[src/rtl/sad_min_search.sv]
// Sequences a SAD unit over n candidates and keeps the minimum SAD and its index.
// Per candidate: LAUNCH, WAIT (at least 1 cycle), SETTLE, CAPTURE. One DONE cycle closes the search.
module sad_min_search #(
  parameter int IDX_W = 6,
  parameter int SAD_W = 16
) (
  input  logic             clk,
  input  logic             rstn_i,
  input  logic             start_i,
  input  logic [IDX_W-1:0] n_cand_i,
  input  logic             sad_busy_i,
  input  logic [SAD_W-1:0] sad_i,
  output logic             sad_enb_o,
  output logic [IDX_W-1:0] cand_idx_o,
  output logic             busy_o,
  output logic             done_o,
  output logic [SAD_W-1:0] best_sad_o,
  output logic [IDX_W-1:0] best_idx_o
);

  localparam logic [2:0] S_IDLE    = 3'd0;
  localparam logic [2:0] S_LAUNCH  = 3'd1;
  localparam logic [2:0] S_WAIT    = 3'd2;
  localparam logic [2:0] S_SETTLE  = 3'd3;
  localparam logic [2:0] S_CAPTURE = 3'd4;
  localparam logic [2:0] S_DONE    = 3'd5;

  logic [2:0]       state;
  logic [IDX_W-1:0] count_q;
  logic [IDX_W-1:0] cand_idx_q;
  logic [IDX_W-1:0] min_idx_q;
  logic [SAD_W-1:0] min_sad_q;
  logic             min_vld_q;
  logic [SAD_W-1:0] best_sad_q;
  logic [IDX_W-1:0] best_idx_q;
  logic             last_cand;
  logic             take_sad;

  // A latched count of 0 means 2^IDX_W, so count-1 wraps to all ones and the index never wraps.
  assign last_cand = (cand_idx_q == (count_q - IDX_W'(1)));
  assign take_sad  = !min_vld_q || (sad_i < min_sad_q);

  always_ff @(posedge clk or negedge rstn_i) begin
    if (!rstn_i) begin
      state      <= S_IDLE;
      count_q    <= '0;
      cand_idx_q <= '0;
      min_idx_q  <= '0;
      min_sad_q  <= '0;
      min_vld_q  <= 1'b0;
      best_sad_q <= '0;
      best_idx_q <= '0;
    end else begin
      case (state)
        S_IDLE: begin
          if (start_i) begin
            count_q    <= n_cand_i;
            cand_idx_q <= '0;
            min_vld_q  <= 1'b0;
            state      <= S_LAUNCH;
          end
        end
        S_LAUNCH: state <= S_WAIT;
        S_WAIT: begin
          if (!sad_busy_i) state <= S_SETTLE;
        end
        S_SETTLE: state <= S_CAPTURE;
        S_CAPTURE: begin
          if (take_sad) begin
            min_sad_q <= sad_i;
            min_idx_q <= cand_idx_q;
            min_vld_q <= 1'b1;
          end
          if (last_cand) begin
            state <= S_DONE;
          end else begin
            cand_idx_q <= cand_idx_q + IDX_W'(1);
            state      <= S_LAUNCH;
          end
        end
        S_DONE: begin
          best_sad_q <= min_sad_q;
          best_idx_q <= min_idx_q;
          state      <= S_IDLE;
        end
        default: state <= S_IDLE;
      endcase
    end
  end

  assign sad_enb_o  = (state == S_LAUNCH);
  assign done_o     = (state == S_DONE);
  assign busy_o     = (state == S_LAUNCH) || (state == S_WAIT) ||
                      (state == S_SETTLE) || (state == S_CAPTURE);
  assign cand_idx_o = cand_idx_q;
  assign best_sad_o = best_sad_q;
  assign best_idx_o = best_idx_q;

endmodule

[config.mk]
export PLATFORM = asap7
export DESIGN_NAME = sad_min_search
export DESIGN_NICKNAME = d
export VERILOG_FILES = /design/src/rtl/sad_min_search.sv
export SDC_FILE = /design/constraint.sdc
export NUM_CORES = 1
export LEC_CHECK = 0
export BUFFER_PORTS_ARGS = -buffer_cell BUFx4_ASAP7_75t_R
export CAP_MARGIN = 0
export CELL_PAD_IN_SITES_DETAIL_PLACEMENT = 1
export CELL_PAD_IN_SITES_GLOBAL_PLACEMENT = 2
export CORE_MARGIN = 1
export CORE_UTILIZATION = 39
export CORNER = BC
export DETAILED_ROUTE_END_ITERATION = 6
export HOLD_SLACK_MARGIN = 2.0
export PLACE_DENSITY = 0.79
export SYNTH_ARGS = -nofsm -noshare
export SYNTH_HDL_FRONTEND = slang
export SYNTH_SLANG_ARGS = --single-unit
[constraint.sdc]
# times in ps, capacitances in fF
create_clock -name clk -period 265 [get_ports clk]
set_clock_uncertainty 5 [all_clocks]
set_input_delay 13.25 -clock clk [delete_from_list [all_inputs] [get_ports clk]]
set_output_delay 13.25 -clock clk [all_outputs]
set_load 2 [all_outputs]
==> results.json, run 1 <==
{
  "total_power_w": 0.002077,
  "gr-usage-m3_pct": 15.66,
  "syn2layout_area_growth_pct": 23.46,
  "yosysTopAreaCell": "DFFASRHQNx1",
  "rows": 44,
  "path_class": "reg -> reg",
  "via_per_inst": 6.741,
  "hold_viol_final": 0,
  "fmax_ghz": 4.090,
  "coreArea_sq_um": 144.3,
  "nets": 583,
  "worstSkewPairLatency_ps": 46,
  "postCtsSetupBuffers": 0,
  "maxCapViolCount": 0,
  "antenna_cells": 0,
  "fillers": 988,
  "rsz0062_at_grt": "no",
  "grt_use_m4_pct": 2.205,
  "setup-violations-final": 0,
  "worstSetupStartpoint": "min_sad_q[6]",
  "port_buffers": 56,
  "die_w_microns": 14.23,
  "outcome": "finished, final reports clean",
  "crit_required_ps": 301,
  "gr-usage-all-layers_pct": 7.993,
  "wl_per_cell_microns": 1.966,
  "die_area_sq_um": 202.4,
  "hp-start": "start_i",
  "cts_buffer_depth": 2,
  "synth_top_area_share_pct": 39.01,
  "drt_iter0_markers": 122,
  "ys_seq_area_share_pct": 39.01,
  "finalInstanceArea_sq_um": 71.98,
  "cts_hold_buf": 26,
  "clock-sinks": 60,
  "htree_num_levels": 3,
  "fin_crit_sh_pct": 92.27,
  "ios": 57,
  "drc": 0,
  "rrSetupSlack_ps": 20,
  "critical_path.cell_chain": "XNOR2x2, OR5x1, AO21x1, AO21x1, BUFx3, OA211x2",
  "root_buffer": "BUFx4",
  "slowest_stage": "DFFASRHQNx1",
  "rr_endpoint": "min_sad_q[4]",
  "drv_slew": 0,
  "dpl_cell_area_sq_um": 68.22,
  "route.vias.total": 4368,
  "reg2reg_depth": 6,
  "grt_pass1_vias": 4231,
  "max-vdd-ir-drop_mv": 4.920,
  "critPathMaxStageDelay_ps": 57,
  "p_per_area_nw_per_um2": 28860,
  "p_leak_nw": 38.79,
  "top_usage_layer": "M2",
  "dpl.hpwl_microns": 850,
  "avgSynthCellArea_sq_um": 0.1388,
  "post_cts_resized": 0,
  "m2_usage_pct": 18.36,
  "synth_ff_type": "DFFASRHQNx1",
  "holdPathStages": 5,
  "yosysWarningCount": 1,
  "finalCriticalPeriod_ps": 244.5,
  "yosys-top-cells-area": "DFFASRHQNx1 39%, NAND2x1 8.9%, OA211x2 7.8%, OA21x2 4.7%, BUFx2 3.9%",
  "drive_above_1_share_pct": 41.43,
  "syn_area_sq_um": 58.31,
  "r2r_start": "min_sad_q[6]",
  "tritoncts": "done",
  "grt.overflow.total": 0,
  "slew_headroom_pct": 46.64,
  "wirelength_microns": 1274,
  "grt_max_degree": 51,
  "initial_core_util_pct": 40.39,
  "cp_common_cell": "AO21x1",
  "setup.worst_path.end_class": "register",
  "synthArstFlopShare_pct": 100.0,
  "antenna_left": 0,
  "worst_ep_arrival_time_ps": 281,
  "tightest_slew_ps": 170.8,
  "path_max_fanout": 16,
  "cts_made_buffers": 9,
  "dieHeight_microns": 14.23,
  "routabilityCongestion": 0.5165,
  "cp-start-kind": "register",
  "grt_pass1_wl_microns": 2026,
  "ys_ff_latch": 60,
  "synth_cells": 420,
  "synth_cell_types": 35,
  "clk_pin_slew_ps": 15,
  "fin_tns_setup_ps": 0,
  "drt-pass1-iter-count": 4,
  "holdPathEnd": "state[0]",
  "hp-class": "in -> reg"
}
## routing by layer
| metal | vias up | share of wire [%] | wire, microns |
|---|---|---|---|
| M7 | - | 0 | 0 |
| M1 | 1680 | - | - |
| M3 | 148 | 49 | 619 |
| M2 | 2498 | 42 | 531 |
| M4 | 42 | 6.3 | 80 |
| M6 | 0 | 0 | 0 |
| M5 | 0 | 3.4 | 43 |
## area by class of cell
class                           instances  area (sq um)  share of cell area [%]
Multi-Input combinational cell        285         30.68                   42.62
Clock buffer                           14         1.866                   2.593
Timing Repair Buffer                  108         10.06                   13.98
Tap cell                               88         2.566                   3.565
Tie cell                               60         2.624                   3.646
Sequential cell                        60         22.74                   31.60
Inverter                               33         1.443                   2.005
## per-stage QoR
step	hold WS (ps)	utilization [%]	cells	worst slack [ps]
after CTS	5.188	49.87	648	20.40
after detailed placement	28.75	47.26	608	21.57
after floorplan	-8.654	-	479	27.70
after global routing	4.293	49.87	648	11.41
after global placement	28.48	47.26	608	24.95
final	6.479	49.87	648	20.48
## synth_stat cells, types with 2 or more instances
cell type	count
AND2x2	11
AND3x1	11
AND4x1	9
AO21x1	14
AO221x1	6
AO22x1	4
AOI211x1	9
AOI21x1	4
AOI22x1	2
BUFx2	31
BUFx3	5
BUFx6f	4
DFFASRHQNx1	60
INVx1	33
NAND2x1	59
NOR2x1	11
NOR3x1	3
OA211x2	39
OA21x2	27
OAI21x1	4
OAI22x1	3
OR2x2	5
OR3x1	16
OR3x2	5
OR4x1	17
OR4x2	2
XNOR2x2	10
XOR2x2	9
## power by group
group          internal [W]  switching [W]
Clock              0.000178       0.000125
Combinational      0.000643       0.000514
Sequential         0.000510       0.000106
Total               0.00133       0.000746
## cells by family after synthesis
logic type / after synthesis / share of synthesized area [%]
xor+xnor: 19 / 5.226
simple gates: 153 / 24.58
other cells: 1 / 0.07502
flops: 60 / 39.01
compound gates: 112 / 22.58
buf+inv: 74 / 8.302
fa+ha+maj: 1 / 0.2251
## layout by cell type (no fill, tap or decap), types with 5 or more instances in the layout
master,n
BUFx4,65
DFFASRHQNx1,60
TIEHIx1,60
NAND2x1,59
OA211x2,39
INVx1,33
OA21x2,27
BUFx2,27
BUFx3,23
OR4x1,17
OR3x1,16
AO21x1,14
AND3x1,11
NOR2x1,11
AND2x2,11
XNOR2x2,10
XOR2x2,9
AOI211x1,9
AND4x1,9
AO221x1,6
OR2x2,5
OR3x2,5
## state kept, by name (all words and copies together), names as in the netlist
name        count
min_vld_q       1
cand_idx_o      6
count_q         6
state           3
best_idx_o      6
best_sad_o     16
min_sad_q      16
min_idx_q       6
## worst max-delay path by stage
stage                         end  slack (ps)
floorplan           min_sad_q[10]          28
global placement     min_sad_q[4]          25
detailed placement   min_sad_q[9]          22
CTS                 min_sad_q[11]          20
global route               done_o          11
finish               min_sad_q[4]          20
## worst max-delay path: cells and delay by family, from the launching register on
kind,cells,cell delay (ps)
AOI/OAI and AO/OA,3,88
xor gates and xnor gates,1,32
buffers and inverters,1,31
DFF,1,57
and+or+nand+nor,1,26
No activity file was read; power rests on OpenSTA's default activity.
==> inputs of run 2 (changes only) <==
RECOVER_POWER = 100   (was unset)
==> run 2 against run 1 <==
- routed wire length decreased by 0.16%
- total power is 0.22% lower
- via count up 0.46%
- first-iteration DRC count increased by 11%
- maximum frequency down 3.0%
- sequential cell count unchanged
==> results.json, run 2 (same netlist as run 1, synthesis figures left out) <==
{
  "drv_slew": 0,
  "rows": 44,
  "multi_input_area_sq_um": 30.68,
  "die_w_microns": 14.23,
  "dieHeight_microns": 14.23,
  "top_usage_layer": "M2",
  "antenna_cells": 0,
  "syn2layout_area_growth_pct": 23.28,
  "drive_above_1_share_pct": 41.43,
  "antenna_left": 0,
  "grt_max_degree": 51,
  "drt-pass1-iter-count": 4,
  "rsz0062_at_grt": "no",
  "route.vias.total": 4388,
  "power_frac_clock_pct": 14.6,
  "post-place-ws_ps": 21.57,
  "final_cell_mix": "65 x BUFx4, 60 x DFFASRHQNx1, 60 x TIEHIx1",
  "root_buffer": "BUFx4",
  "dpl_cell_area_sq_um": 68.22,
  "drc": 0,
  "worst_slack_ps": 13.04,
  "fin_crit_sh_pct": 95.08,
  "intPower_w": 0.001328,
  "ios": 57,
  "initial_core_util_pct": 40.39,
  "outcome": "finished, final reports clean",
  "drt_iter0_markers": 136,
  "power_switching_w": 0.0007447,
  "worst_ep_arrival_time_ps": 279,
  "slew_headroom_pct": 46.59,
  "die_area_sq_um": 202.4,
  "crit_required_ps": 292,
  "postCtsSetupBuffers": 0,
  "p_leak_nw": 38.49,
  "wl_per_cell_microns": 1.963,
  "nets": 583,
  "fin_tns_setup_ps": 0,
  "hp-class": "in -> reg",
  "grt_pass1_wl_microns": 2026,
  "setup-violations-final": 0,
  "htree_num_levels": 3,
  "maxCapViolCount": 0,
  "tightest_slew_ps": 170.9,
  "grt_use_m4_pct": 2.205,
  "finalNonFillerCells": 648,
  "cp-start-kind": "register",
  "dpl.hpwl_microns": 850,
  "regArea_sq_um": 22.74,
  "fillers": 994,
  "swShare_pct": 35.93,
  "worstSkewPairLatency_ps": 46,
  "routabilityCongestion": 0.5165,
  "clock-sinks": 60,
  "gr-usage-all-layers_pct": 7.993,
  "wirelength_microns": 1272,
  "max-vdd-ir-drop_mv": 4.868,
  "pwr-share-comb_pct": 55.6,
  "layout_commonest_cell": "BUFx4",
  "path_max_fanout": 22,
  "hold_viol_final": 0,
  "port_buffers": 56,
  "post_cts_resized": 0,
  "post-place-cells": 608,
  "clk_pin_slew_ps": 16,
  "gr-usage-m3_pct": 15.66,
  "grt.overflow.total": 0,
  "setup.worst_path.end_class": "register",
  "path_class": "reg -> reg",
  "finalCriticalPeriod_ps": 252.0,
  "fmax_ghz": 3.969,
  "cts_hold_buf": 26,
  "power_frac_seq_pct": 29.8,
  "coreArea_sq_um": 144.3,
  "via_per_inst": 6.772,
  "p_per_area_nw_per_um2": 28830,
  "tritoncts": "done",
  "grt_pass1_vias": 4231,
  "cts_made_buffers": 9,
  "cts_buffer_depth": 2,
  "finalInstanceArea_sq_um": 71.88,
  "m2_usage_pct": 18.36
}
==> run 2: area by class of cell <==
class / instances / area share (%)
Clock buffer: 14 / 2.596
Multi-Input combinational cell: 285 / 42.68
Inverter: 33 / 2.008
Timing Repair Buffer: 108 / 13.85
Tie cell: 60 / 3.651
Tap cell: 88 / 3.570
Sequential cell: 60 / 31.64
==> run 2: path summary, 6_finish.rpt <==
kind	from	to	slack, ps	cells after the start
max	min_sad_q[10]	min_sad_q[5]	13	7
min	sad_i[10]	min_sad_q[10]	7	3
max reg2reg	min_sad_q[10]	min_sad_q[5]	13	7
min reg2reg	min_idx_q[4]	best_idx_o[4]	44	2
max in group asynchronous	rstn_i	min_idx_q[3]	175	5
min in group asynchronous	rstn_i	min_sad_q[15]	17	5
==> run 2: layer usage <==
layer	up-vias	part of all wire, %	wire [microns]
M3	162	49	620
M6	0	0	0
M2	2504	42	529
M4	42	6.3	80
M1	1680	-	-
M7	-	0	0
M5	0	3.4	43
==> run 2: power by group through the flow <==
stage | Sequential, W | Combinational (W) | Clock [W]
floorplan | 0.000606 | 0.000906 | 0
global placement | 0.000623 | 0.00111 | 0
detailed placement | 0.000626 | 0.00113 | 0
CTS | 0.000618 | 0.00116 | 0.000306
global route | 0.000626 | 0.00121 | 0.000317
finish | 0.000617 | 0.00115 | 0.000303
==> run 2: worst max-delay path, stage by stage, from the launching register on <==
cell,delay (ps)
DFFASRHQNx1,57
OA211x2,37
AO21x1,16
OA211x2,25
NOR2x1,9
BUFx2,35
OA211x2,29
OA211x2,20
==> run 2: stage by stage <==
stage               util (%)  total power, W  hold slack, ps
floorplan                  -        0.001512          -8.654
global placement       47.26        0.001738           28.48
detailed placement     47.26        0.001752           28.75
CTS                    49.87        0.002086           5.188
global route           49.80        0.002149           4.293
finish                 49.80        0.002073           6.814
